**config.mk**
```make
export PLATFORM = ihp-sg13g2
export DESIGN_NAME = credit_tx_gate_flat
export DESIGN_NICKNAME = d
export VERILOG_FILES = /design/src/rtl/credit_pkg.sv /design/src/rtl/credit_tx_gate_if.sv /design/src/rtl/sat_credit_counter.sv /design/src/rtl/credit_tx_gate.sv /design/src/flat_wrapper.sv
export SDC_FILE = /design/constraint.sdc
export NUM_CORES = 1
export LEC_CHECK = 0
export ABC_AREA = 1
export ABC_CLOCK_PERIOD_IN_PS = 1050
export BUFFER_PORTS_ARGS = -buffer_cell sg13g2_buf_2
export CORE_AREA = 17 17 102 105
export CTS_CLUSTER_SIZE = 8
export DETAILED_ROUTE_END_ITERATION = 16
export DIE_AREA = 0 0 119 122
export GPL_TIMING_DRIVEN = 0
export PLACE_DENSITY = 0.76
export SYNTH_ARGS = -nofsm -noshare
export SYNTH_HDL_FRONTEND = slang
export SYNTH_SLANG_ARGS = --single-unit
```
**constraint.sdc**
```tcl
create_clock -name clk_i -period 1.05 [get_ports clk_i]
set_clock_uncertainty 0.15 [all_clocks]
set_input_delay 0.105 -clock clk_i [delete_from_list [all_inputs] [get_ports clk_i]]
set_output_delay 0.105 -clock clk_i [all_outputs]
set_load 0.03 [all_outputs]
```
**src/rtl/credit_pkg.sv**
```systemverilog
// Shared constants, width helper and count type for the credit link.
package credit_pkg;

  localparam int DEFAULT_MAX_CREDITS = 8;

  // Width needed to hold every value 0..depth inclusive.
  function automatic int cnt_w(input int depth);
    return $clog2(depth + 1);
  endfunction

  localparam int DEFAULT_CNT_W = cnt_w(DEFAULT_MAX_CREDITS);

  typedef logic [DEFAULT_CNT_W-1:0] credit_cnt_t;

endpackage

```
**src/rtl/credit_tx_gate_if.sv**
```systemverilog
// Bundle of upstream, downstream and credit-return signals for credit_tx_gate.
interface credit_tx_gate_if #(
  parameter int DATA_WIDTH = 32,
  parameter int CNT_W      = 4
);

  logic                  flush_i;
  logic                  valid_i;
  logic                  ready_o;
  logic [DATA_WIDTH-1:0] data_i;
  logic                  valid_o;
  logic [DATA_WIDTH-1:0] data_o;
  logic                  credit_i;
  logic [CNT_W-1:0]      credits_o;
  logic                  no_credit_o;
  logic                  overflow_err_o;

  modport master (
    output flush_i, valid_i, data_i, credit_i,
    input  ready_o, valid_o, data_o, credits_o, no_credit_o, overflow_err_o
  );

  modport slave (
    input  flush_i, valid_i, data_i, credit_i,
    output ready_o, valid_o, data_o, credits_o, no_credit_o, overflow_err_o
  );

endinterface

```
**src/rtl/sat_credit_counter.sv**
```systemverilog
// Up/down credit counter with synchronous reset to INIT, saturation at MAX and a
// sticky overflow flag. Simultaneous inc and dec cancel.
module sat_credit_counter
  import credit_pkg::*;
#(
  parameter int MAX   = DEFAULT_MAX_CREDITS,
  parameter int INIT  = MAX,
  parameter int CNT_W = cnt_w(MAX)
) (
  input  logic             clk_i,
  input  logic             rst_i,
  input  logic             inc_i,
  input  logic             dec_i,
  output logic [CNT_W-1:0] cnt_o,
  output logic             overflow_o
);

  localparam logic [CNT_W-1:0] MAX_CNT  = CNT_W'(MAX);
  localparam logic [CNT_W-1:0] INIT_CNT = CNT_W'(INIT);
  localparam logic [CNT_W-1:0] ONE      = CNT_W'(1);

  logic [CNT_W-1:0] cnt_q, cnt_d;
  logic             ovf_q, ovf_d;

  always_comb begin
    cnt_d = cnt_q;
    ovf_d = ovf_q;
    if (inc_i && !dec_i) begin
      if (cnt_q == MAX_CNT) ovf_d = 1'b1;
      else                  cnt_d = cnt_q + ONE;
    end else if (dec_i && !inc_i) begin
      cnt_d = cnt_q - ONE;
    end
  end

  always_ff @(posedge clk_i) begin
    if (rst_i) begin
      cnt_q <= INIT_CNT;
      ovf_q <= 1'b0;
    end else begin
      cnt_q <= cnt_d;
      ovf_q <= ovf_d;
    end
  end

  assign cnt_o      = cnt_q;
  assign overflow_o = ovf_q;

endmodule

```
**src/rtl/credit_tx_gate.sv**
```systemverilog
// Transmit side of a credit-based link: valid/ready upstream, valid-only registered
// downstream, stalls when credits run out. Optional macro CREDIT_TX_BYPASS_EN lets a
// credit returned at count 0 be spent in the same cycle.
module credit_tx_gate
  import credit_pkg::*;
#(
  parameter int DATA_WIDTH   = 32,
  parameter int MAX_CREDITS  = DEFAULT_MAX_CREDITS,
  parameter int INIT_CREDITS = MAX_CREDITS
) (
  input logic clk_i,
  input logic rst_i,
  credit_tx_gate_if.slave bus
);

  localparam int CNT_W = cnt_w(MAX_CREDITS);

  logic [CNT_W-1:0]      credits;
  logic                  overflow;
  logic                  ready;
  logic                  accept;
  logic                  valid_q, valid_d;
  logic [DATA_WIDTH-1:0] data_q, data_d;

`ifdef CREDIT_TX_BYPASS_EN
  // A returning credit may be spent immediately; inc/dec then cancel in the counter.
  assign ready = !rst_i && !bus.flush_i && ((credits != '0) || bus.credit_i);
`else
  assign ready = !rst_i && !bus.flush_i && (credits != '0);
`endif

  assign accept = bus.valid_i && ready;

  sat_credit_counter #(
    .MAX   (MAX_CREDITS),
    .INIT  (INIT_CREDITS),
    .CNT_W (CNT_W)
  ) u_cnt (
    .clk_i      (clk_i),
    .rst_i      (rst_i),
    .inc_i      (bus.credit_i),
    .dec_i      (accept),
    .cnt_o      (credits),
    .overflow_o (overflow)
  );

  always_comb begin
    valid_d = accept;
    data_d  = data_q;
    if (accept) data_d = bus.data_i;
  end

  always_ff @(posedge clk_i) begin
    if (rst_i) begin
      valid_q <= 1'b0;
      data_q  <= '0;
    end else begin
      valid_q <= valid_d;
      data_q  <= data_d;
    end
  end

  assign bus.ready_o        = ready;
  assign bus.valid_o        = valid_q;
  assign bus.data_o         = data_q;
  assign bus.credits_o      = credits;
  assign bus.no_credit_o    = (credits == '0);
  assign bus.overflow_err_o = overflow;

endmodule

```
**src/flat_wrapper.sv**
```systemverilog
// flat-port wrapper written by rule: the top's interface ports become plain ports
module credit_tx_gate_flat import credit_pkg::*;
#(
  parameter int DATA_WIDTH   = 32,
  parameter int MAX_CREDITS  = DEFAULT_MAX_CREDITS,
  parameter int INIT_CREDITS = MAX_CREDITS
)
  (clk_i, rst_i, bus_flush_i, bus_valid_i, bus_data_i, bus_credit_i, bus_ready_o, bus_valid_o, bus_data_o, bus_credits_o, bus_no_credit_o, bus_overflow_err_o);
  credit_tx_gate_if #(.DATA_WIDTH(DATA_WIDTH)) bus_i ();
  input logic clk_i;
  input logic rst_i;
  input wire logic [$bits(bus_i.flush_i)-1:0] bus_flush_i;
  input wire logic [$bits(bus_i.valid_i)-1:0] bus_valid_i;
  input wire logic [$bits(bus_i.data_i)-1:0] bus_data_i;
  input wire logic [$bits(bus_i.credit_i)-1:0] bus_credit_i;
  output wire logic [$bits(bus_i.ready_o)-1:0] bus_ready_o;
  output wire logic [$bits(bus_i.valid_o)-1:0] bus_valid_o;
  output wire logic [$bits(bus_i.data_o)-1:0] bus_data_o;
  output wire logic [$bits(bus_i.credits_o)-1:0] bus_credits_o;
  output wire logic [$bits(bus_i.no_credit_o)-1:0] bus_no_credit_o;
  output wire logic [$bits(bus_i.overflow_err_o)-1:0] bus_overflow_err_o;
  assign bus_i.flush_i = bus_flush_i;
  assign bus_i.valid_i = bus_valid_i;
  assign bus_i.data_i = bus_data_i;
  assign bus_i.credit_i = bus_credit_i;
  assign bus_ready_o = bus_i.ready_o;
  assign bus_valid_o = bus_i.valid_o;
  assign bus_data_o = bus_i.data_o;
  assign bus_credits_o = bus_i.credits_o;
  assign bus_no_credit_o = bus_i.no_credit_o;
  assign bus_overflow_err_o = bus_i.overflow_err_o;
  credit_tx_gate #(.DATA_WIDTH(DATA_WIDTH), .MAX_CREDITS(MAX_CREDITS), .INIT_CREDITS(INIT_CREDITS)) u_core (.clk_i(clk_i), .rst_i(rst_i), .bus(bus_i));
endmodule
```
==> results of run 1 <==
==> cells by family (layout without fill, tap and decap cells) <==
| family | Yosys count | after routing | synth area share, % |
|---|---|---|---|
| AOI/OAI and AO/OA | 74 | 74 | 22.0 |
| and+or+nand+nor | 22 | 22 | 6.42 |
| buffers and inverters | 49 | 209 | 9.49 |
| xor gates and xnor gates | 3 | 3 | 1.41 |
| DFF | 38 | 38 | 60.5 |
| other | 1 | 38 | 0.236 |
==> routing by layer <==
| metal | vias up | routed length [um] | part of all wire (%) | track usage [%] |
|---|---|---|---|---|
| Metal1 | 987 | - | - | - |
| Metal2 | 819 | 5130 | 59 | 24.1 |
| Metal3 | 28 | 3480 | 40 | 11.8 |
| Metal4 | 0 | 112 | 1.3 | 0 |
| Metal5 | - | 0 | 0 | 0 |
==> how the worst max path moves through the flow <==
stage	from	cells past startpoint	endpoint
after global placement	u_core.u_cnt.cnt_o[0]	9	u_core.u_cnt.cnt_o[3]
after CTS	u_core.u_cnt.cnt_o[2]	9	u_core.u_cnt.cnt_o[0]
final	u_core.u_cnt.cnt_o[2]	10	u_core.u_cnt.cnt_o[3]
after global routing	u_core.u_cnt.cnt_o[2]	11	u_core.u_cnt.cnt_o[3]
after detailed placement	u_core.u_cnt.cnt_o[2]	9	u_core.bus.data_o[23]
after floorplan	u_core.u_cnt.cnt_o[0]	9	u_core.u_cnt.cnt_o[3]
==> cells in the mapped netlist <==
cell type  count  area share [%]
a21oi_1       38              11
a21oi_2        1            0.47
buf_1          6             1.4
buf_2          4             1.2
dfrbpq_1      38              60
inv_1         39             6.9
nand2_1        7             1.6
nand2_2        1            0.35
nand2b_2       1            0.47
nand3_1        5             1.5
nor2_1         3            0.71
nor2_2         1            0.35
nor2b_1        2            0.59
nor3_2         1            0.53
o21ai_1       35              10
or2_1          1            0.29
tiehi          1            0.24
xnor2_1        3             1.4
==> worst reg2reg max path, delay by kind of cell (launching register included) <==
kind / cells / stage delay, ns
and+or+nand+nor: 8 / 0.67
DFF: 1 / 0.19
AOI/OAI and AO/OA: 1 / 0.12
buffers and inverters: 1 / 0.11
==> where the power goes <==
group / total (W) / switching (W) / internal (W)
clock: 0.000724 / 0.000351 / 0.000373
sequential: 0.00212 / 0.0000362 / 0.00208
combinational: 0.000713 / 0.000360 / 0.000353
==> timing repair <==
action                     4_1_cts  5_1_grt
hold buffers                    33        0
setup buffers                   44        9
gates resized for setup         50        6
hold endpoints to repair        34        0
cloned                           0        0
pin swaps                        8        7
setup endpoints to repair       39       39
==> area by class of cell <==
class                   instances  area share, %
flip-flops and latches         38           33.8
tie cells                      38           4.99
inverters                      39           4.07
plain buffers                   9           4.11
repair buffers                145           32.6
clock buffers                  14           3.02
multi-input cells              99           17.1
clock inverters                 2          0.197
==> sequential cells by signal, indices dropped and copies added, names as in the netlist <==
signal                   flops
u_core.bus.valid_o           1
u_core.u_cnt.cnt_o           4
u_core.u_cnt.overflow_o      1
u_core.bus.data_o           32
==> per-stage QoR <==
step / TNS (ns) / util, % / std cells / instance area, um2
final: -8.39 / 78.6 / 384 / 5520
after global routing: -10.84 / 78.6 / 384 / 5520
after CTS: -6.12 / 77.7 / 379 / 5460
after detailed placement: -18.30 / 59.1 / 310 / 4150
after global placement: -8.69 / 58.1 / 300 / 4080
after floorplan: -4.33 / - / 224 / 3390
==> results.cfg, run 1 <==
[outcome]
status = finished with violations
violations = negative setup slack

[critical_path]
cp-start-kind = flip-flop
r2r-start = u_core.u_cnt.cnt_o[2]
crit_slowest_cell = dfrbpq_2
worstRegToRegCells = 10
crit_buf_inv = 1
r2r_slack_ns = -0.30
path_common_cell = nand3_1
crit_family = simple AND/OR/NAND/NOR gates
cp_max_fo = 4
path_cells = nor2_2 -> nand3_1 -> nand3_1 -> buf_2 -> nand3_1 -> a21oi_2 -> nand2_2 -> nand3_1 -> nand3_1 -> nand2_1
cp.arrival_ns = 1.31
timing.rr.end = u_core.u_cnt.cnt_o[3]
crit_type = flip-flop to flip-flop
cp_slowest_stage_delay_ns = 0.19
worstPathRequired_ns = 1.01
end_kind = flip-flop

[floorplan]
die_h_um = 122
row_count = 22
start_util_pct = 43.8
taps = 0
die_area_um2 = 14500
core_um2 = 7030
boundaryPins = 77
die_x_um = 119

[clocking]
clockBufferDepth = 2
cts-root-buf = buf_4
cts_made_buffers = 9
cts.clk_slew.worst_paths_ns = 0.04
cts_sinks = 38
cts_tree = done
clkLatencyLatePin_ns = 0.22
htree_levels = 3

[sta]
fin_ws_ns = -0.301
setup_viol = 39
worst_pin_slew_ns = 0.190
fin_crit_sh_pct = 129
maxSlewViolCount = 0
rsz0062_at_grt = yes
slew_headroom_pct = 92.4
hold_viol = 0
drv_fanout = 0
holdWs_ns = 0.0327
max_freq_ghz = 0.740
fin_crit_ns = 1.35

[hold_path]
min_path_cells = 4
worstHoldEndpoint = u_core.bus.valid_o
hp-start = bus_valid_i
hold_class = input pin to flip-flop

[global_routing]
grt_pass1_wl_mm = 13.1
antenna_found_initial = 0
grt_pass1_vias = 1902
grt_overflow_total = 0
grt_max_degree = 9
grt.total_usage_pct = 8.54

[routing]
drt_pass1_iterations = 4
wl_per_cell_um = 22.7
ant_nets = 0
drtIter0Drc = 66
drc_errors = 0
routed_via_density = 4.78
num_vias = 1834
wl_mm = 8.72

[finish]
final_common_cell = buf_2
nNetsFinal = 416
num_antenna_cells = 0
syn_to_final_growth_pct = 79.4
seq_area_um2 = 1870
n_fill_cell = 277
multi_input_area_um2 = 947
layout.cells.most_common_list = buf_2 (78), inv_1 (38), tiehi (38)
drive_gt1_share_pct = 32.3

[synthesis]
synth.distinct_cells = 18
synth_warnings = 1
synth_area_per_cell_um2 = 16.5
syn_area_um2 = 3080
synthCells = 187
ys_seq_area_share_pct = 60.5
synth_seq_cells = 38

[pwr]
total_power_w = 0.00356
max-vdd-ir-drop_uv = 2680
p_leak_nw = 149
p_per_area_nw_per_um2 = 644

[placement]
port-buffer-count = 76
dp_hpwl_mm = 5.45
dp_slack_ns = -0.603
gp_congestion = 0.524

[job]
cap_violations = 0
(Power assumes the default switching activity.)
==> run 2, diff against run 1 <==
--- a/config.mk
+++ b/config.mk
@@ -8,12 +8,12 @@
 export ABC_AREA = 1
 export ABC_CLOCK_PERIOD_IN_PS = 1050
 export BUFFER_PORTS_ARGS = -buffer_cell sg13g2_buf_2
-export CORE_AREA = 17 17 102 105
+export CORE_AREA = 17 17 87 124
 export CTS_CLUSTER_SIZE = 8
 export DETAILED_ROUTE_END_ITERATION = 16
-export DIE_AREA = 0 0 119 122
+export DIE_AREA = 0 0 104 141
 export GPL_TIMING_DRIVEN = 0
-export PLACE_DENSITY = 0.76
+export PLACE_DENSITY = 0.75
 export SYNTH_ARGS = -nofsm -noshare
 export SYNTH_HDL_FRONTEND = slang
 export SYNTH_SLANG_ARGS = --single-unit
==> run 2 against run 1 <==
Die area rose by 1.0%. Critical path depth is the same. Sequential cell count is the same. Clock power fell by 2%. First-iteration DRC count up 64%. Sequential share of layout area rose by 0.48 points. Global-route usage fell by 0.41 points. Via count up 1.0%. Setup slack improved by 0.042 ns. Cell area down 1.4%. Largest cell class unchanged. The flow still finishes with violations (negative setup slack). Sequential power is essentially flat. Maximum frequency is 3.2% higher.
==> results.cfg, run 2 (synthesis gave the netlist of run 1 again) <==
[pwr]
p_clk_share_pct = 20.1
swShare_pct = 20.5
max-vdd-ir-drop_uv = 8780
p_leak_nw = 156
comb_power_share_pct = 19.6
p_switching_w = 0.000721
seq_power_share_pct = 60.3
p_per_area_nw_per_um2 = 646
internal-power_w = 0.00280
total_power_w = 0.00352

[hold_path]
hold_class = input pin to flip-flop

[placement]
dp_hpwl_mm = 5.67
gp_congestion = 0.506
port-buffer-count = 76
place_inst = 310

[global_routing]
grt.total_usage_pct = 8.13
grt_max_degree = 9
antenna_found_initial = 0
grt_pass1_vias = 1816
grt_overflow_total = 0
grt_pass1_wl_mm = 12.6

[finish]
largest_register_ffs = 32
layout.cells.most_common_list = buf_2 (77), inv_1 (38), tiehi (38)
drive_gt1_share_pct = 31.9
layoutNonFillerInstCount = 379
n_fill_cell = 293
syn_to_final_growth_pct = 76.9
fin_util_pct = 76.7
num_antenna_cells = 0
final_common_cell = buf_2
nNetsFinal = 411

[clocking]
cts.clk_slew.worst_paths_ns = 0.04
cts_tree = done
clkLatencyLatePin_ns = 0.22
cts_made_buffers = 9
htree_levels = 3
cts-root-buf = buf_4
cts_sinks = 38
clockBufferDepth = 2

[floorplan]
taps = 0
die_x_um = 104
row_count = 27
die_area_um2 = 14700
boundaryPins = 77
start_util_pct = 43.3
core_um2 = 7100
die_h_um = 141

[critical_path]
cp_max_fo = 5
r2r_slack_ns = -0.26
crit_type = flip-flop to flip-flop
cp-start-kind = flip-flop
cp.arrival_ns = 1.26
worstPathRequired_ns = 1.00
end_kind = flip-flop

[sta]
max_freq_ghz = 0.764
fin_crit_ns = 1.31
slew_headroom_pct = 92.9
setup_viol = 39
worst_pin_slew_ns = 0.178
hold_viol = 0
maxSlewViolCount = 0
drv_fanout = 0
fin_crit_sh_pct = 125
rsz0062_at_grt = yes
fin_ws_ns = -0.259

[routing]
routed_via_density = 4.89
ant_nets = 0
drtIter0Drc = 108
wl_per_cell_um = 21.8
num_vias = 1853
drc_errors = 0
wl_mm = 8.26
drt_pass1_iterations = 4

[outcome]
status = finished with violations
violations = negative setup slack

[job]
cap_violations = 0
## run 2: changes by cell type in the layout (fill, tap and decap cells not counted)
cell / change
nor2b_1: +1
buf_1: -3
a21oi_1: -3
buf_2: -1
nor2b_2: -1
buf_8: +3
nand2_1: +3
buf_4: -2
buf_16: -2
nand2_2: -3
a21oi_2: +3
## run 2: worst paths after layout
path                            cells after the start               endpoint                  start
worst max-delay path                               10  u_core.u_cnt.cnt_o[2]  u_core.u_cnt.cnt_o[0]
worst min-delay path                                4     u_core.bus.valid_o            bus_valid_i
worst max register to register                     10  u_core.u_cnt.cnt_o[2]  u_core.u_cnt.cnt_o[0]
worst min register to register                      2  u_core.bus.data_o[17]  u_core.bus.data_o[17]
## run 2: power groups by stage
stage               sequential (W)  clock, W  combinational [W]
floorplan                  0.00224         0           0.000193
global placement           0.00214         0           0.000449
detailed placement         0.00215         0           0.000469
CTS                        0.00212  0.000733           0.000669
global route               0.00213  0.000795           0.000742
finish                     0.00212  0.000708           0.000689
## run 2: layer usage
metal,routed length (um),vias up,track usage (%)
Metal5,0,-,0
Metal4,305,0,0.232
Metal2,5120,813,24.3
Metal3,2840,55,9.91
Metal1,-,985,-
## run 2: final cells by class
| cell class | instances | area [um2] | area share, % |
|---|---|---|---|
| repair buffers | 139 | 1710 | 31.4 |
| flip-flops and latches | 38 | 1870 | 34.3 |
| clock buffers | 14 | 167 | 3.06 |
| plain buffers | 10 | 238 | 4.36 |
| tie cells | 38 | 276 | 5.06 |
| inverters | 39 | 225 | 4.13 |
| clock inverters | 2 | 10.9 | 0.200 |
| multi-input cells | 99 | 949 | 17.4 |
## run 2: timing repair
action                                 in CTS  in global routing
resized for setup                          46                  3
setup endpoints to repair                  39                 39
endpoints found under the hold margin      35                  0
gates cloned                                0                  0
pin swaps                                   7                  5
hold buffers                               33                  0
setup buffers                              19                  3
## run 2: metrics by stage
stage	worst slack, ns	instance area (um2)	hold slack, ns	TNS, ns
floorplan	-0.158	3390	0.0109	-4.33
global placement	-0.260	4080	0.110	-7.87
detailed placement	-0.568	4150	0.118	-17.06
CTS	-0.223	5420	-0.00391	-5.36
global route	-0.318	5450	0.0131	-8.59
finish	-0.259	5450	0.0332	-6.37
## run 2: critical path, cell delays in order, from the launching register on
cell	delay, ns
dfrbpq_2	0.20
nor2_2	0.07
nand3_1	0.10
nand3_1	0.07
buf_2	0.11
nand2_2	0.09
buf_1	0.09
nand2_1	0.04
nand2_1	0.07
xnor2_1	0.11
a21oi_1	0.08
